==> src/rtl/any1_pkg.sv <==
// Shared definitions for the any1 load alignment path: load size codes,
// the alignment FSM state type and the byte-lane select helper.
package any1_pkg;

    // Load size codes carried in func[2:0]; func[3] selects zero-extension.
    localparam logic [2:0] LDSZ_BYTE  = 3'd0;
    localparam logic [2:0] LDSZ_WYDE  = 3'd1;
    localparam logic [2:0] LDSZ_TETRA = 3'd2;
    localparam logic [2:0] LDSZ_OCTA  = 3'd3;
    localparam logic [2:0] LDSZ_HEXI  = 3'd4;

    // Width of one bus beat in bytes.
    localparam logic [5:0] BEAT_BYTES = 6'd32;

    typedef enum logic [1:0] {
        IDLE,
        BEAT0,
        BEAT1,
        DONE
    } e_ldalign_state;

    // Byte count for a size code; illegal codes return zero so that any
    // span computed from them is harmless (they never reach the bus).
    function automatic logic [5:0] ldbytes(input logic [2:0] size);
        logic [5:0] n;
        case (size)
            LDSZ_BYTE:  n = 6'd1;
            LDSZ_WYDE:  n = 6'd2;
            LDSZ_TETRA: n = 6'd4;
            LDSZ_OCTA:  n = 6'd8;
            LDSZ_HEXI:  n = 6'd16;
            default:    n = 6'd0;
        endcase
        return n;
    endfunction

    // Lane mask for one beat of an access of n bytes starting at lane off.
    // Beat 0 covers lanes off..min(off+n,32)-1, beat 1 covers the lanes
    // that spill past the end of the first line, i.e. 0..off+n-33.
    function automatic logic [31:0] ldsel(input logic [4:0] off,
                                          input logic [5:0] n,
                                          input logic       beat);
        logic [5:0]  span;
        logic [31:0] mask;
        span = {1'b0, off} + n;
        mask = '0;
        for (int i = 0; i < 32; i++) begin
            if (!beat) begin
                mask[i] = (6'(i) >= {1'b0, off}) && (6'(i) < span);
            end else begin
                mask[i] = (6'(i) + BEAT_BYTES) < span;
            end
        end
        return mask;
    endfunction

endpackage

==> src/rtl/any1_load_extend.sv <==
// Combinational lane extractor: shifts the two-beat read window down to the
// addressed byte, keeps the access width and sign- or zero-extends it to
// 128 bits. Hexi loads fill the full result, so the unsigned flag is moot.
module any1_load_extend
    import any1_pkg::*;
(
    input  logic [511:0] pair,
    input  logic [4:0]   off,
    input  logic [2:0]   size,
    input  logic         uns,
    output logic [127:0] dat
);

    logic [127:0] win;
    logic [8:0]   shamt;

    assign shamt = {off, 3'b000};

    // Extract the addressed window and extend from the access's top bit.
    always_comb begin
        win = 128'(pair >> shamt);
        dat = '0;
        case (size)
            LDSZ_BYTE:  dat = {{120{win[7]  & ~uns}}, win[7:0]};
            LDSZ_WYDE:  dat = {{112{win[15] & ~uns}}, win[15:0]};
            LDSZ_TETRA: dat = {{96{win[31]  & ~uns}}, win[31:0]};
            LDSZ_OCTA:  dat = {{64{win[63]  & ~uns}}, win[63:0]};
            LDSZ_HEXI:  dat = win;
            default:    dat = '0;
        endcase
    end

endmodule

==> src/rtl/any1_load_align.sv <==
// Load alignment unit: accepts a decoded load, runs one or two 256-bit bus
// read beats with the right lane selects, and returns the aligned, extended
// 128-bit result through a valid/ready handshake.
// Build option: ANY1_LDALIGN_SPLIT_EN enables line-crossing loads (second
// beat); without it a line-crossing load completes immediately with an error.
module any1_load_align
    import any1_pkg::*;
#(
    parameter int AWID = 32,
    parameter int TAGW = 6
) (
    input  logic            clk_i,
    input  logic            rst_i,
    input  logic            req_valid_i,
    output logic            req_ready_o,
    input  logic [3:0]      req_func_i,
    input  logic [AWID-1:0] req_adr_i,
    input  logic [TAGW-1:0] req_tag_i,
    output logic            bus_cyc_o,
    output logic [AWID-1:0] bus_adr_o,
    output logic [31:0]     bus_sel_o,
    input  logic            bus_ack_i,
    input  logic            bus_err_i,
    input  logic [255:0]    bus_dat_i,
    output logic            res_valid_o,
    input  logic            res_ready_i,
    output logic [127:0]    res_dat_o,
    output logic            res_err_o,
    output logic [TAGW-1:0] res_tag_o
);

    e_ldalign_state state_q, state_d;

    logic [3:0]      func_q;
    logic [AWID-1:0] adr_q;
    logic [TAGW-1:0] tag_q;

    logic [127:0]    res_dat_q;
    logic            res_err_q;
    logic [TAGW-1:0] res_tag_q;

    logic            req_take;
    logic            res_load;
    logic            res_fault;
    logic [TAGW-1:0] res_tag_d;
    logic            beat0_cap;

    logic [5:0]      req_n;
    logic [5:0]      req_span;
    logic            req_bad;

    logic [4:0]      off_q;
    logic [5:0]      n_q;
    logic [5:0]      span_q;
    logic [AWID-1:0] line_adr;

    logic [511:0]    pair;
    logic [127:0]    ext_dat;

`ifdef ANY1_LDALIGN_SPLIT_EN
    logic [255:0]    beat0_q;
`endif

    // Decode of the incoming request, used only while idle.
    assign req_n    = ldbytes(req_func_i[2:0]);
    assign req_span = {1'b0, req_adr_i[4:0]} + req_n;
`ifdef ANY1_LDALIGN_SPLIT_EN
    assign req_bad  = (req_func_i[2:0] > LDSZ_HEXI);
`else
    assign req_bad  = (req_func_i[2:0] > LDSZ_HEXI) || (req_span > BEAT_BYTES);
`endif

    // Decode of the latched request that drives the bus beats.
    assign off_q    = adr_q[4:0];
    assign n_q      = ldbytes(func_q[2:0]);
    assign span_q   = {1'b0, off_q} + n_q;
    assign line_adr = {adr_q[AWID-1:5], 5'b00000};

    // The result loads on the same edge that samples the final ack, so the
    // last beat comes straight from the bus and only beat 0 needs storage.
`ifdef ANY1_LDALIGN_SPLIT_EN
    assign pair = (state_q == BEAT1) ? {bus_dat_i, beat0_q} : {256'b0, bus_dat_i};
`else
    assign pair = {256'b0, bus_dat_i};
`endif

    any1_load_extend u_extend (
        .pair (pair),
        .off  (off_q),
        .size (func_q[2:0]),
        .uns  (func_q[3]),
        .dat  (ext_dat)
    );

    // State register; reset abandons any request in flight.
    always_ff @(posedge clk_i) begin
        if (rst_i) begin
            state_q <= IDLE;
        end else begin
            state_q <= state_d;
        end
    end

    // Next-state logic plus bus and handshake outputs. Error beats take
    // priority over ack, and bus responses outside a beat state are ignored.
    always_comb begin
        state_d     = state_q;
        req_ready_o = 1'b0;
        req_take    = 1'b0;
        bus_cyc_o   = 1'b0;
        bus_adr_o   = '0;
        bus_sel_o   = '0;
        res_valid_o = 1'b0;
        res_load    = 1'b0;
        res_fault   = 1'b0;
        res_tag_d   = tag_q;
        beat0_cap   = 1'b0;
        case (state_q)
            IDLE: begin
                req_ready_o = 1'b1;
                if (req_valid_i) begin
                    req_take = 1'b1;
                    if (req_bad) begin
                        state_d   = DONE;
                        res_load  = 1'b1;
                        res_fault = 1'b1;
                        res_tag_d = req_tag_i;
                    end else begin
                        state_d = BEAT0;
                    end
                end
            end
            BEAT0: begin
                bus_cyc_o = 1'b1;
                bus_adr_o = line_adr;
                bus_sel_o = ldsel(off_q, n_q, 1'b0);
                if (bus_err_i) begin
                    state_d   = DONE;
                    res_load  = 1'b1;
                    res_fault = 1'b1;
                end else if (bus_ack_i) begin
`ifdef ANY1_LDALIGN_SPLIT_EN
                    if (span_q > BEAT_BYTES) begin
                        state_d   = BEAT1;
                        beat0_cap = 1'b1;
                    end else begin
                        state_d  = DONE;
                        res_load = 1'b1;
                    end
`else
                    state_d  = DONE;
                    res_load = 1'b1;
`endif
                end
            end
`ifdef ANY1_LDALIGN_SPLIT_EN
            BEAT1: begin
                bus_cyc_o = 1'b1;
                bus_adr_o = line_adr + AWID'(BEAT_BYTES);
                bus_sel_o = ldsel(off_q, n_q, 1'b1);
                if (bus_err_i) begin
                    state_d   = DONE;
                    res_load  = 1'b1;
                    res_fault = 1'b1;
                end else if (bus_ack_i) begin
                    state_d  = DONE;
                    res_load = 1'b1;
                end
            end
`endif
            DONE: begin
                res_valid_o = 1'b1;
                if (res_ready_i) begin
                    state_d = IDLE;
                end
            end
            default: begin
                state_d = IDLE;
            end
        endcase
    end

    // Request latch: captured once on accept and held for the whole load.
    always_ff @(posedge clk_i) begin
        if (rst_i) begin
            func_q <= '0;
            adr_q  <= '0;
            tag_q  <= '0;
        end else if (req_take) begin
            func_q <= req_func_i;
            adr_q  <= req_adr_i;
            tag_q  <= req_tag_i;
        end
    end

`ifdef ANY1_LDALIGN_SPLIT_EN
    // First-beat holding register for line-crossing loads.
    always_ff @(posedge clk_i) begin
        if (rst_i) begin
            beat0_q <= '0;
        end else if (beat0_cap) begin
            beat0_q <= bus_dat_i;
        end
    end
`endif

    // Result registers: loaded when the final beat or a fault is seen, then
    // held untouched while the consumer stalls.
    always_ff @(posedge clk_i) begin
        if (rst_i) begin
            res_dat_q <= '0;
            res_err_q <= 1'b0;
            res_tag_q <= '0;
        end else if (res_load) begin
            res_dat_q <= res_fault ? '0 : ext_dat;
            res_err_q <= res_fault;
            res_tag_q <= res_tag_d;
        end
    end

    assign res_dat_o = res_dat_q;
    assign res_err_o = res_err_q;
    assign res_tag_o = res_tag_q;

endmodule

==> config.mk <==
export PLATFORM = ihp-sg13g2
export DESIGN_NAME = any1_load_align
export DESIGN_NICKNAME = d
export VERILOG_FILES = /design/src/rtl/any1_pkg.sv /design/src/rtl/any1_load_extend.sv /design/src/rtl/any1_load_align.sv
export SDC_FILE = /design/constraint.sdc
export NUM_CORES = 1
export LEC_CHECK = 0
export BUFFER_PORTS_ARGS = -buffer_cell sg13g2_buf_2
export CAP_MARGIN = 20
export CORE_MARGIN = 18
export CORE_UTILIZATION = 55
export DETAILED_ROUTE_END_ITERATION = 7
export PLACE_DENSITY = 0.79
export SYNTH_ARGS = -nofsm -noshare
export SYNTH_HDL_FRONTEND = slang
export SYNTH_SLANG_ARGS = --single-unit
==> constraint.sdc <==
create_clock -name clk_i -period 2.1 [get_ports clk_i]
set_input_delay 0.21 -clock clk_i [delete_from_list [all_inputs] [get_ports clk_i]]
set_output_delay 0.21 -clock clk_i [all_outputs]
set_load 0.03 [all_outputs]
Word-level counts from Yosys, hierarchy flattened
Index checks and enable logic that the tools add are counted.
{"block": "totals", "reg_bits": 179, "in_bits": 304, "out_inout_bits": 202, "wordCells": 156}
{"block": "classes", "addsub": 2, "order_cmp": 65, "eq_ne": 13, "n_shift": 1, "n_mux": 27, "bitwise": 5, "n_reduce_logical": 36}
{"cell": "case mux 128 bit (5 select lines)", "n": 1}
{"cell": "right shift 256 x 8 -> 128 bit", "n": 1}
{"cell": "2-to-1 mux 128 bit", "n": 1}
{"cell": "less-than comparator 5 x 6 -> 1 bit (first input constant)", "n": 16}
{"cell": "greater-or-equal comparator 5 bit (first input constant)", "n": 15}
{"cell": "2-to-1 mux 32 bit", "n": 2}
{"cell": "case mux 5 bit (5 select lines)", "n": 2}
{"cell": "less-than comparator 4 x 6 -> 1 bit (first input constant)", "n": 8}
{"cell": "greater-or-equal comparator 4 x 5 -> 1 bit (first input constant)", "n": 8}
{"cell": "logical AND 1 bit", "n": 31}
{"cell": "less-than comparator 3 x 6 -> 1 bit (first input constant)", "n": 4}
{"cell": "greater-or-equal comparator 3 x 5 -> 1 bit (first input constant)", "n": 4}
{"cell": "2-to-1 mux 6 bit", "n": 3}
{"cell": "adder 5 x 6 -> 6 bit", "n": 2}
{"cell": "equality test 3 x 2 -> 1 bit (second input constant)", "n": 4}
{"cell": "less-than comparator 1 x 6 -> 1 bit (first input constant)", "n": 2}
{"cell": "less-than comparator 2 x 6 -> 1 bit (first input constant)", "n": 2}
{"cell": "greater-or-equal comparator 1 x 5 -> 1 bit (first input constant)", "n": 2}
{"cell": "greater-or-equal comparator 2 x 5 -> 1 bit (first input constant)", "n": 2}
{"cell": "2-to-1 mux 1 bit", "n": 10}
{"cell": "2-to-1 mux 2 bit", "n": 5}
{"cell": "equality test 3 x 1 -> 1 bit (second input constant)", "n": 2}
{"cell": "equality test 3 bit (second input constant)", "n": 2}
{"cell": "greater-than comparator 6 bit (second input constant)", "n": 1}
{"cell": "other kinds (13)", "n": 19}

Longest topological paths before layout
Gate-level depths: netlist of run 1.
{"block": "logic_depth", "word_depth": 9, "mapped_depth": 14, "ltp_nobuf": 7}

Modules after synthesis
Synthesis of run 1 repeated with hierarchy kept, for this count alone.
{"block": "hier_totals", "cells_unflattened": 2472, "hier_area_um2": 48464.7}
{"module": "any1_load_extend", "instances": 1, "cells_per_inst": 1587, "area_each_um2": 32497.6, "seq_area_each_um2": 0.0}
{"module": "any1_load_align", "instances": 1, "cells_per_inst": 885, "area_each_um2": 15967.1, "seq_area_each_um2": 8769.0}

Least setup slack after synthesis of run 1
OpenSTA, ideal clock, no wires.
{"block": "synth_path", "kind": "reg-to-output", "from": "register adr_q[1]", "to": "output bus_sel_o[28]", "arrival_ps": 1565, "required_time_ps": 1890, "setup_slack_ps": 325, "path_stages_with_launch": 15, "n_path_buf": 8, "path_cell_list": "dfrbpq_1 buf_16 buf_16 buf_16 buf_8 buf_8 buf_4 buf_8 nor3_1 nor3_1 a21o_1 buf_2 inv_1 a21oi_1 nor3_1"}
{"block": "synth_between", "elab_chain_cells": 4, "elab_cells_between_ends": 5, "cone_classes": "add/sub (1); order compare (2); mux (1); reduce/logical (1)"}
{"item": "from (decl)", "line": "any1_load_align.sv:35", "source": "logic [AWID-1:0] adr_q;"}
{"item": "from (signal assigned)", "line": "any1_load_align.sv:191", "source": "adr_q <= req_adr_i;"}
{"item": "adder 5 x 6 -> 6 bit", "line": "any1_pkg.sv:45", "source": "span = {1'b0, off} + n;"}
{"item": "less-than comparator 5 x 6 -> 1 bit", "line": "any1_pkg.sv:49", "source": "mask[i] = (6'(i) >= {1'b0, off}) && (6'(i) < span);"}
{"item": "logical AND 1 bit *", "line": "any1_pkg.sv:49"}
{"item": "2-to-1 mux 32 bit *", "line": "any1_load_align.sv:118", "source": "case (state_q)"}
{"item": "to (decl)", "line": "any1_load_align.sv:21", "source": "output logic [31:0] bus_sel_o,"}
Mark *: on every way between the ends. The rest lies on a longest branch, timed or not.

Worst setup path in the final report of run 1
{"block": "layout_path", "from": "register adr_q[1]", "to": "output bus_sel_o[12]"}
{"block": "layout_between", "elab_chain_cells": 4, "elab_cells_between_ends": 5, "cone_classes": "add/sub (1); order compare (2); mux (1); reduce/logical (1)"}
{"item": "adder 5 x 6 -> 6 bit", "line": "any1_pkg.sv:45"}
{"item": "less-than comparator 4 x 6 -> 1 bit", "line": "any1_pkg.sv:49"}
{"item": "logical AND 1 bit *", "line": "any1_pkg.sv:49"}
{"item": "2-to-1 mux 32 bit *", "line": "any1_load_align.sv:118"}
Marks and branches as above.

==> results of run 1 <==
[layer usage]
layer   wire length [um]  part of all wire  vias up  global-route usage
Metal1                 -                 -    10900                   -
Metal2             54400              0.41    11400               0.379
Metal3             65400              0.49     1619               0.315
Metal4             12000             0.090      114              0.0169
Metal5              1240            0.0093        -             0.00327
[report_power, final]
group | internal, mW | switching (mW)
Sequential | 4.86 | 0.0823
Clock | 2.28 | 1.20
Combinational | 2.09 | 2.45
[cells by family after synthesis]
logic type / after synthesis / synth area share
and+or+nand+nor: 731 / 0.164
buffers and inverters: 404 / 0.111
other: 2 / 0.000366
DFF: 179 / 0.221
xor gates and xnor gates: 6 / 0.00219
muxes: 573 / 0.367
AOI/OAI and AO/OA: 537 / 0.135
[what timing repair did]
item | in CTS | in global routing
pin swaps | 4 | 25
setup buffers | 11 | 44
hold endpoints to repair | 27 | 11
endpoints found under the setup margin | 77 | 131
hold buffers | 27 | 11
gates resized for setup | 12 | 87
[flip-flops by register name, summed over array words and instances, names as in the netlist]
name,flops
res_dat_o,128
adr_q,32
res_tag_o,6
tag_q,6
func_q,4
state_q,2
res_err_o,1
[layout make-up]
cell class,count,area [um^2],share of cell area
tie,184,1340,0.0274
timing repair buffer,1034,10200,0.209
multi-input combinational,1847,26700,0.548
inverter,32,185,0.00380
clock inverter,13,70.8,0.00145
sequential,179,8770,0.180
clock buffer,49,1500,0.0309
[through the flow]
stage                     area (um^2)  hold WS [ps]  power, mW
after global placement          45600           283       9.04
after CTS                       47800         0.145       12.6
after detailed placement        45600           286       9.16
after global routing            48700          8.69       13.3
after floorplan                 41000           276       7.89
final                           48700          54.5       13.0
[placed cells by master (no fill, tap or decap), drive strengths merged, types with 75 or more instances in the layout]
master and n:
o21ai 194, buf 1045, mux2 363, nor2 100, dfrbpq 179, and2 86
mux4 210, tiehi 179, a21oi 177, nand2 222, nand3b 75, a22oi 108
[final timing paths]
check                startpoint  slack (ps)             to  cells past startpoint
setup reg to reg       adr_q[1]          60  res_dat_o[13]                     14
hold reg to reg        tag_q[1]         300       tag_q[1]                      2
setup / recovery       adr_q[1]         -90  bus_sel_o[12]                     12
hold / removal    req_func_i[1]          50      func_q[1]                      3
[worst register-to-register path: stages, from the launching register on]
cell	delay [ps]
sg13g2_dfrbpq_2	200
sg13g2_buf_1	90
sg13g2_buf_4	140
sg13g2_buf_8	120
sg13g2_buf_8	100
sg13g2_buf_8	70
sg13g2_buf_2	120
sg13g2_buf_1	120
sg13g2_mux4_1	180
sg13g2_and2_1	100
sg13g2_a21oi_1	100
sg13g2_a21oi_2	130
sg13g2_a22oi_1	210
sg13g2_a21oi_2	120
sg13g2_a21o_1	120
==> impl_summary.txt, run 1 <==
----------------------------------------------------
[Placed design]
  DP Cell Count ... 3,186
  Number of port buffers ... 500
  Routability Congestion ... 0.670
  Post-placement setup slack ... -137 ps
  HPWL reported at the end of detailed placement ... 111 mm

[Worst setup path]
  Top cell family by delay on the critical path ... compound AO/OA/AOI/OAI gates
  Critical path start-end classification ... reg -> out
  Crit path max-delay cell type ... sg13g2_dfrbpq_2
  Critical Path, Cell by Cell ... buf_8 -> buf_16 -> o21ai_1 -> a221oi_1 -> buf_1 -> a21oi_2 -> nand2_2 -> buf_1 -> o21ai_1 -> a21o_2 -> a221oi_1 -> buf_2
  Data required time of the worst path ... 1890 ps
  Worst Path Buf+Inv ... 5
  CP Capture Type ... output port
  Critical path data arrival time ... 1980 ps
  Worst Setup Start Kind ... flip-flop
  Critical path's largest stage delay ... 200 ps
  Critical path fanouts, max ... 6

[Run status]
  Status ... complete, but fails checks
  Failing checks ... fanout limit, setup timing

[Global routing]
  Vias in the first global route ... 23.5k
  Total grt overflow ... 0
  Number of antenna violations at the first check in global routing ... 0
  Total routing resource utilization after global routing ... 0.177
  Pin count of the biggest net entering global routing ... 17
  Global-route wire length before repair ... 188 mm

[Clock tree]
  Count of H-tree levels built during CTS ... 5
  Clock insertion delay at the later pin of the skew report ... 390 ps
  TritonCTS clock tree ... built
  CTS clock-pin slew for the worst setup and hold paths ... 40 ps
  Bufs on Longest Clock Path ... 3
  Sinks on Clock Net ... 179
  Root buffer cell ... sg13g2_buf_8
  Num CTS Buffers ... 49

[Layout]
  Layout cell share with drive strength beyond 1 ... 0.230
  Net total in the final layout ... 3,631
  Signed area change from the synthesized netlist to the final layout ... 22.7%
  Number of filler instances in the final layout ... 3,288
  Antenna Diode Count ... 0
  Post-layout utilization of the core ... 0.686
  Number of cells in the finished layout apart from fillers ... 3,338

[Logic synthesis]
  Number of warnings issued by yosys ... 1
  Combined area of all synthesized cells ... 39,700 um^2
  Cell variety after synth ... 40
  Synthesized flop and latch total ... 179
  Biggest area contributors in the synthesized netlist ... sg13g2_dfrbpq_1 22%, sg13g2_mux4_1 20%, sg13g2_mux2_1 17%, sg13g2_o21ai_1 4.4%, sg13g2_nand2_1 4.0%
  Cell with the most instances after synthesis ... sg13g2_mux2_1
  Share of synthesized area occupied by flip-flops and latches ... 0.221
  Syn_area_per_cell ... 16.3 um^2
  Top post-synthesis cells by count ... 363 x sg13g2_mux2_1, 220 x sg13g2_nand2_1, 210 x sg13g2_mux4_1
  Area fraction of the dominant cell type after synthesis ... 0.221
  Synth area leader ... sg13g2_dfrbpq_1
  Main flop type after synthesis ... sg13g2_dfrbpq_1
  Synth Instances ... 2,432

[Detailed routing]
  Number of vias per cell after detailed routing ... 7.19
  First drt pass iteration count ... 5
  DRC violation count after routing ... 0
  Remaining antenna violation count after routing ... 0
  Starting DRC count in detailed routing ... 2,552
  Wire length per cell after detailed routing ... 39.9 um
  Total number of vias ... 24.0k
  Routed wire length ... 133 mm

[STA]
  Final setup violation count ... 8
  Post-layout minimum cycle time ... 2190 ps
  Final hold vios ... 0
  Worst Slack Setup Final ... -91.0 ps
  Final worst-path cycle share ... 1.04
  Upper clock frequency limit ... 456 MHz
  Setup repair after global routing missed its margin ... true
  Final Max Slew Viols ... 0
  Clock Skew ... 24.2 ps
  Worst slew pin tran ... 421 ps
  Slew margin rel. ... 0.832
  Setup total negative slack ... -240 ps
  Max-fanout violation count ... 1

[Die]
  DIE WIDTH ... 305 um
  Die boundary height ... 305 um
  Total die area ... 92,800 um^2
  Tap Cells ... 0
  Boundary Pins ... 506
  Floorplan core area ... 71,000 um^2
  Count of standard-cell rows ... 70
  Initial Utilization ... 0.559

[Pwr]
  Worst vdd ir ... 0.0125 V
  Power per cell area ... 266 nW/um^2
  Static Leakage ... 1790 nW

[Worst hold path]
  Min-Delay Path Class ... in -> reg

[Flow run]
  Number of maximum-capacitance constraint violations ... 0

----------------------------------------------------
Note: power is estimated with default switching activity, not from simulation.
==> inputs of run 2 (changes only) <==
CTS_BUF_LIST = sg13g2_buf_4 sg13g2_buf_8   (was unset)
==> run 2 against run 1 <==
  * The run ends with fanout limit unresolved
  * Sequential share of layout area up 0.53 points
  * Die area unchanged
  * Utilization shrank 2.0 points
  * Wire length decreased by 2.2%
  * Clock-buffer cell count stayed put
  * Global-route usage down 0.25 points
  * Register-to-register slack about the same
  * Final cell count fell by 1.6%
  * Non-clock buffer count is 53 lower
  * Fmax is 6.6% higher
  * Sequential cell count unchanged
  * Sequential power hardly changed
==> impl_summary.txt, run 2 (synthesis results as in run 1) <==
----------------------------------------------------
[Run status]
  Status ... complete, but fails checks (unchanged)
  Failing checks ... fanout limit (was fanout limit, setup timing)

[Worst setup path]
  Length in cells of the worst reg-to-reg path ... 12 (was 14)
  CP Capture Type ... output port (unchanged)
  Crit path max-delay cell type ... sg13g2_dfrbpq_2 (unchanged)
  Worst Setup Start Kind ... flip-flop (unchanged)
  Data required time of the worst path ... 1890 ps (about the same)
  Register-to-Register Setup Slack ... 70 ps (was 60 ps)
  Critical register-to-register path endpoint ... res_dat_o[42] (was res_dat_o[13])
  Critical Path, Cell by Cell ... buf_8 -> buf_16 -> o21ai_1 -> a221oi_1 -> buf_2 -> xnor2_1 -> a21oi_2 -> buf_1 -> nor2b_2 -> a221oi_1 -> buf_2 (was buf_8 -> buf_16 -> o21ai_1 -> a221oi_1 -> buf_1 -> a21oi_2 -> nand2_2 -> buf_1 -> o21ai_1 -> a21o_2 -> a221oi_1 -> buf_2)
  Critical path's largest stage delay ... 210 ps (was 200 ps)
  Critical path start-end classification ... reg -> out (unchanged)
  Critical path fanouts, max ... 6 (unchanged)
  Critical path data arrival time ... 1850 ps (was 1980 ps)
  Source of the worst register-to-register timing path ... adr_q[1] (unchanged)

[Die]
  Tap Cells ... 0 (unchanged)
  Floorplan core area ... 71,000 um^2 (unchanged)
  Boundary Pins ... 506 (unchanged)
  DIE WIDTH ... 305 um (unchanged)
  Total die area ... 92,800 um^2 (unchanged)
  Die boundary height ... 305 um (unchanged)
  Initial Utilization ... 0.559 (unchanged)
  Count of standard-cell rows ... 70 (unchanged)

[Clock tree]
  Bufs on Longest Clock Path ... 3 (unchanged)
  Root buffer cell ... sg13g2_buf_8 (unchanged)
  Count of H-tree levels built during CTS ... 5 (unchanged)
  Num CTS Buffers ... 49 (unchanged)
  Clock insertion delay at the later pin of the skew report ... 320 ps (was 390 ps)
  CTS clock-pin slew for the worst setup and hold paths ... 40 ps (about the same)
  TritonCTS clock tree ... built (unchanged)
  Sinks on Clock Net ... 179 (unchanged)

[Pwr]
  Sequential fraction of design power ... 0.406 (was 0.381)
  Sw power ... 3.58 mW (was 3.73 mW)
  Power per cell area ... 257 nW/um^2 (was 266 nW/um^2)
  Worst vdd ir ... 0.0176 V (was 0.0125 V)
  Static Leakage ... 1820 nW (was 1790 nW)
  Part of the total power dissipated in combinational logic ... 0.363 (was 0.350)
  Part of the total power dissipated in the clock network ... 0.232 (was 0.268)
  Sw Share ... 0.294 (was 0.288)
  Internal power ... 8.59 mW (was 9.23 mW)

[Global routing]
  Pin count of the biggest net entering global routing ... 17 (unchanged)
  Total routing resource utilization after global routing ... 0.175 (was 0.177)
  Global-route wire length before repair ... 185 mm (was 188 mm)
  Vias in the first global route ... 23.3k (was 23.5k)
  Total grt overflow ... 0 (unchanged)
  Number of antenna violations at the first check in global routing ... 0 (unchanged)

[STA]
  Max-fanout violation count ... 1 (unchanged)
  Upper clock frequency limit ... 487 MHz (was 456 MHz)
  Worst slew pin tran ... 376 ps (was 421 ps)
  Post-layout minimum cycle time ... 2060 ps (was 2190 ps)
  Final worst-path cycle share ... 0.979 (was 1.04)
  Setup repair after global routing missed its margin ... true (unchanged)
  Final Max Slew Viols ... 0 (unchanged)
  Final setup violation count ... 0 (was 8)
  Setup total negative slack ... 0 ps (was -240 ps)
  Clock Skew ... 15.6 ps (was 24.2 ps)
  Final hold vios ... 0 (unchanged)
  Slew margin rel. ... 0.850 (was 0.832)

[Layout]
  Commonest non-fill, non-tap cell in the layout ... sg13g2_buf_2 (unchanged)
  Flip-flop count of the largest register, all copies and words added ... 128 (unchanged)
  Most frequent cells in the layout ... 579 x sg13g2_buf_2, 363 x sg13g2_mux2_1, 329 x sg13g2_buf_1, 219 x sg13g2_nand2_1, 210 x sg13g2_mux4_1 (was 578 x sg13g2_buf_2, 363 x sg13g2_mux2_1, 327 x sg13g2_buf_1, 217 x sg13g2_nand2_1, 210 x sg13g2_mux4_1)
  Net total in the final layout ... 3,578 (was 3,631)
  Signed area change from the synthesized netlist to the final layout ... 19.2% (was 22.7%)
  Area of all placed cells without fillers ... 47,300 um^2 (was 48,700 um^2)
  Antenna Diode Count ... 0 (unchanged)
  Layout cell share with drive strength beyond 1 ... 0.223 (was 0.230)

[Detailed routing]
  Starting DRC count in detailed routing ... 2,414 (was 2,552)
  Number of vias per cell after detailed routing ... 7.15 (was 7.19)
  First drt pass iteration count ... 5 (unchanged)
  DRC violation count after routing ... 0 (unchanged)
  Routed wire length ... 130 mm (was 133 mm)
  Wire length per cell after detailed routing ... 39.6 um (was 39.9 um)
  Remaining antenna violation count after routing ... 0 (unchanged)
  Total number of vias ... 23.5k (was 24.0k)

[Flow run]
  Number of maximum-capacitance constraint violations ... 0 (unchanged)

[Placed design]
  HPWL reported at the end of detailed placement ... 111 mm (unchanged)
  Routability Congestion ... 0.670 (unchanged)
  Number of port buffers ... 500 (unchanged)
  Placed inst area ... 45,600 um^2 (unchanged)

[Worst hold path]
  Min-Delay Path Class ... in -> reg (unchanged)
  Startpoint of the lowest-slack hold path ... req_adr_i[10] (was req_func_i[1])
  Worst hold path stage count ... 3 (unchanged)
  Worst-case hold path end point ... adr_q[10] (was func_q[1])

----------------------------------------------------
## run 2: timing repair
action	in CTS	in global routing
gates resized for setup	13	28
setup buffers	7	30
endpoints found under the hold margin	0	0
pin swaps	3	18
hold buffers	0	0
endpoints found under the setup margin	66	99
## run 2: worst max path at each step
| stage | start | slack [ps] | to | cells after the start |
|---|---|---|---|---|
| 3_3_place_gp | adr_q[1] | 40 | res_dat_o[13] | 12 |
| 6_report | adr_q[1] | 40 | bus_sel_o[12] | 11 |
| 4_1_cts | adr_q[1] | 10 | res_dat_o[10] | 13 |
| 2_1_floorplan | adr_q[1] | 320 | bus_sel_o[28] | 14 |
| 5_1_grt | adr_q[1] | -100 | bus_sel_o[14] | 11 |
| 3_5_place_dp | adr_q[1] | -140 | res_dat_o[13] | 13 |
## run 2: layout make-up
| cell class | count | area (um^2) |
|---|---|---|
| flip-flops and latches | 179 | 8770 |
| inverters | 32 | 181 |
| multi-input cells | 1847 | 26600 |
| clock inverters | 13 | 70.8 |
| clock buffers | 49 | 1160 |
| repair buffers | 981 | 9200 |
| tie cells | 184 | 1340 |
| fillers | 3471 | 23700 |
## run 2: routing by layer
| layer | up-vias | global-route usage | wire [um] |
|---|---|---|---|
| Metal5 | - | 0.00327 | 1260 |
| Metal4 | 104 | 0.0161 | 10700 |
| Metal3 | 1449 | 0.314 | 64700 |
| Metal2 | 11100 | 0.370 | 53500 |
| Metal1 | 10800 | - | - |
## run 2: per-stage QoR
step / instances / util / hold WS, ps / setup WS [ps] / power (mW)
floorplan: 2614 / - / 276 / 325 / 7.89
finish: 3285 / 0.666 / 64.5 / 45.0 / 12.2
detailed placement: 3186 / 0.643 / 286 / -137 / 9.16
CTS: 3255 / 0.661 / 44.2 / 10.1 / 11.9
global route: 3285 / 0.666 / 26.0 / -98.4 / 12.5
global placement: 3183 / 0.642 / 283 / 38.5 / 9.04
## run 2: worst max-delay path, delay by kind of cell, from the launching register on
kind                   cells  cell delay (ps)
AO/OA/AOI/OAI              4              470
XOR/XNOR                   1              110
buffers and inverters      5              580
flip-flops                 1              210
AND/OR/NAND/NOR            1              160
## run 2: power by group through the flow
stage               clock [mW]  combinational [mW]  sequential (mW)
global route              2.96                4.59             4.95
CTS                       2.81                4.20             4.94
floorplan                    0                2.84             5.05
global placement             0                4.06             4.97
detailed placement           0                4.18             4.98
finish                    2.82                4.41             4.94
==> inputs of run 3 (changes only) <==
PLACE_DENSITY = 0.8   (was 0.79)
SYNTH_HIERARCHICAL = 1   (was unset)
clock period = 1.79 ns   (was 2.1 ns; I/O delays follow)
==> run 3 against run 2 <==
  * The run ends with fanout limit, setup timing unresolved
  * Sequential power increased by 17%
  * Non-clock buffer count up 323
  * Die area rose by 19%
  * Highest routed layer unchanged
  * Wire length is 25% higher
  * Total power grew 46%
  * Combinational power up 97%
  * Via count is 22% higher
==> impl_summary.txt, run 3 <==
----------------------------------------------------
[Layout]
  Antenna Diode Count ... 0 (unchanged)
  Post-layout utilization of the core ... 0.719 (was 0.666)
  Net total in the final layout ... 4,278 (was 3,578)
  Flip-flop count of the largest register, all copies and words added ... 128 (unchanged)
  Commonest non-fill, non-tap cell in the layout ... sg13g2_buf_2 (unchanged)
  Footprint of the multi-input gates ... 34,500 um^2 (was 26,600 um^2)
  Area taken by flip-flops and latches ... 8780 um^2 (was 8770 um^2)
  Signed area change from the synthesized netlist to the final layout ... 29.5% (was 19.2%)
  Number of cells in the finished layout apart from fillers ... 3,985 (was 3,285)
  Number of filler instances in the final layout ... 3,466 (was 3,471)
  Most frequent cells in the layout ... 627 x sg13g2_buf_2, 511 x sg13g2_mux2_1, 463 x sg13g2_buf_1, 396 x sg13g2_mux4_1, 339 x sg13g2_tielo (was 579 x sg13g2_buf_2, 363 x sg13g2_mux2_1, 329 x sg13g2_buf_1, 219 x sg13g2_nand2_1, 210 x sg13g2_mux4_1)
  Layout cell share with drive strength beyond 1 ... 0.274 (was 0.223)

[Logic synthesis]
  Synth area leader ... sg13g2_mux4_1 (was sg13g2_dfrbpq_1)
  Number of warnings issued by yosys ... 4 (was 1)
  Synthesized flop and latch total ... 179 (unchanged)
  Cell with the most instances after synthesis ... sg13g2_mux2_1 (unchanged)
  Syn_area_per_cell ... 19.6 um^2 (was 16.3 um^2)
  Cell variety after synth ... 40 (unchanged)
  Main flop type after synthesis ... sg13g2_dfrbpq_1 (unchanged)
  Area fraction of the dominant cell type after synthesis ... 0.311 (was 0.221)
  Combined area of all synthesized cells ... 48,500 um^2 (was 39,700 um^2)
  Biggest area contributors in the synthesized netlist ... sg13g2_mux4_1 31%, sg13g2_mux2_1 20%, sg13g2_dfrbpq_1 18%, sg13g2_nand2_1 3.5%, sg13g2_a22oi_1 3.1% (was sg13g2_dfrbpq_1 22%, sg13g2_mux4_1 20%, sg13g2_mux2_1 17%, sg13g2_o21ai_1 4.4%, sg13g2_nand2_1 4.0%)
  Share of synthesized area occupied by flip-flops and latches ... 0.181 (was 0.221)
  Synth Instances ... 2,472 (was 2,432)
  Top post-synthesis cells by count ... 538 x sg13g2_mux2_1, 396 x sg13g2_mux4_1, 232 x sg13g2_nand2_1 (was 363 x sg13g2_mux2_1, 220 x sg13g2_nand2_1, 210 x sg13g2_mux4_1)

[Placed design]
  HPWL reported at the end of detailed placement ... 131 mm (was 111 mm)
  Routability Congestion ... 0.653 (was 0.670)
  DP Cell Count ... 3,817 (was 3,186)
  Post-placement setup slack ... -619 ps (was -137 ps)
  Number of port buffers ... 500 (unchanged)

[Worst setup path]
  Worst Setup Start Kind ... flip-flop (unchanged)
  Critical path fanouts, max ... 8 (was 6)
  Worst Path Buf+Inv ... 7 (was 5)
  Data required time of the worst path ... 1610 ps (was 1890 ps)
  Critical Path, Cell by Cell ... buf_8 -> buf_16 -> buf_16 -> o21ai_1 -> a221oi_1 -> buf_2 -> buf_1 -> nor2_2 -> and2_2 -> buf_8 -> a221oi_1 -> buf_2 (was buf_8 -> buf_16 -> o21ai_1 -> a221oi_1 -> buf_2 -> xnor2_1 -> a21oi_2 -> buf_1 -> nor2b_2 -> a221oi_1 -> buf_2)
  Critical path's largest stage delay ... 230 ps (was 210 ps)
  CP Capture Type ... output port (unchanged)
  Critical path data arrival time ... 1980 ps (was 1850 ps)
  Top cell family by delay on the critical path ... buffers and inverters (unchanged)
  Critical path start-end classification ... reg -> out (unchanged)
  Crit path max-delay cell type ... sg13g2_dfrbpq_2 (unchanged)

[STA]
  Final setup violation count ... 159 (was 0)
  Final hold vios ... 0 (unchanged)
  Setup repair after global routing missed its margin ... true (unchanged)
  Worst Slack Setup Final ... -369 ps (was 45.0 ps)
  Worst hold margin ... 35.9 ps (was 64.5 ps)
  Upper clock frequency limit ... 463 MHz
  Clock Skew ... 21.4 ps (was 15.6 ps)
  Max-fanout violation count ... 1 (unchanged)
  Final Max Slew Viols ... 0 (unchanged)
  Final worst-path cycle share ... 1.21
  Slew margin rel. ... 0.852 (was 0.850)
  Worst slew pin tran ... 372 ps (was 376 ps)
  Post-layout minimum cycle time ... 2160 ps
  Setup total negative slack ... -38,850 ps (was 0 ps)

[Run status]
  Failing checks ... fanout limit, setup timing (was fanout limit)
  Status ... complete, but fails checks (unchanged)

[Detailed routing]
  Total number of vias ... 28.7k (was 23.5k)
  Wire length per cell after detailed routing ... 40.9 um (was 39.6 um)
  Remaining antenna violation count after routing ... 0 (unchanged)
  DRC violation count after routing ... 0 (unchanged)
  Starting DRC count in detailed routing ... 3,331 (was 2,414)
  Routed wire length ... 163 mm (was 130 mm)
  First drt pass iteration count ... 5 (unchanged)
  Number of vias per cell after detailed routing ... 7.19 (was 7.15)

[Pwr]
  Static Leakage ... 2130 nW (was 1820 nW)
  Power per cell area ... 283 nW/um^2 (was 257 nW/um^2)
  Worst vdd ir ... 0.00647 V (was 0.0176 V)

[Clock tree]
  TritonCTS clock tree ... built (unchanged)
  Root buffer cell ... sg13g2_buf_8 (unchanged)
  Count of H-tree levels built during CTS ... 5 (unchanged)
  Clock insertion delay at the later pin of the skew report ... 330 ps (was 320 ps)
  CTS clock-pin slew for the worst setup and hold paths ... 40 ps (about the same)
  Num CTS Buffers ... 49 (unchanged)
  Sinks on Clock Net ... 179 (unchanged)
  Bufs on Longest Clock Path ... 3 (unchanged)

[Global routing]
  Total routing resource utilization after global routing ... 0.182 (was 0.175)
  Total grt overflow ... 0 (unchanged)
  Pin count of the biggest net entering global routing ... 17 (unchanged)
  Vias in the first global route ... 27.4k (was 23.3k)
  Number of antenna violations at the first check in global routing ... 0 (unchanged)
  Global-route wire length before repair ... 230 mm (was 185 mm)

[Flow run]
  Number of maximum-capacitance constraint violations ... 0 (unchanged)

[Die]
  Initial Utilization ... 0.555 (was 0.559)
  Die boundary height ... 333 um (was 305 um)
  DIE WIDTH ... 333 um (was 305 um)
  Total die area ... 111,000 um^2 (was 92,800 um^2)
  Count of standard-cell rows ... 78 (was 70)
  Tap Cells ... 0 (unchanged)
  Floorplan core area ... 87,300 um^2 (was 71,000 um^2)
  Boundary Pins ... 506 (unchanged)

[Worst hold path]
  Min-Delay Path Class ... in -> reg (unchanged)

----------------------------------------------------
==> run 3: power by group <==
group          total, mW  switching [mW]  internal (mW)
logic               8.70            4.14           4.55
clock network       3.33            1.30           2.03
registers           5.77           0.107           5.66
==> run 3: layout make-up <==
class / count / share of cell area
multi-input combinational: 1903 / 0.550
timing repair buffer: 1304 / 0.229
inverter: 19 / 0.00179
sequential: 179 / 0.140
tie: 518 / 0.0599
clock buffer: 49 / 0.0184
clock inverter: 13 / 0.00113
==> run 3: worst paths after layout <==
path	start	endpoint	slack (ps)	cells after the start
setup / recovery	adr_q[1]	bus_sel_o[6]	-370	12
hold / removal	req_adr_i[13]	adr_q[13]	40	3
setup reg to reg	adr_q[1]	res_dat_o[99]	-360	15
hold reg to reg	tag_q[3]	tag_q[3]	300	2
==> run 3: what timing repair did <==
item	4_1_cts	5_1_grt
setup buffers	71	30
endpoints found under the hold margin	15	0
pin swaps	108	107
hold buffers	15	0
endpoints found under the setup margin	170	175
gates resized for setup	251	86
==> run 3: cell families (layout without fill, tap and decap cells) <==
| kind of cell | after synthesis | in the layout | share of synthesized area |
|---|---|---|---|
| simple gates | 662 | 662 | 0.121 |
| compound gates | 275 | 275 | 0.0601 |
| mux | 958 | 958 | 0.523 |
| other cells | 2 | 518 | 0.000300 |
| buf+inv | 388 | 1385 | 0.112 |
| xor+xnor | 8 | 8 | 0.00240 |
| flops | 179 | 179 | 0.181 |
==> run 3: worst min-delay path, cell delays in order <==
cell and delay (ps):
sg13g2_buf_2 60, sg13g2_nand2_1 30, sg13g2_a21oi_1 50
==> run 3: metal layers <==
metal | wire [um] | GRT usage | vias up
Metal1 | - | - | 12700
Metal2 | 73200 | 0.432 | 13600
Metal3 | 70300 | 0.280 | 2274
Metal4 | 18800 | 0.0325 | 86
Metal5 | 639 | 0.000551 | -
==> run 3: stage by stage <==
stage | area (um^2) | total power, mW
after floorplan | 52200 | 11.1
after CTS | 62100 | 17.2
after global routing | 62800 | 18.3
after global placement | 58200 | 12.9
after detailed placement | 58300 | 13.1
final | 62800 | 17.8
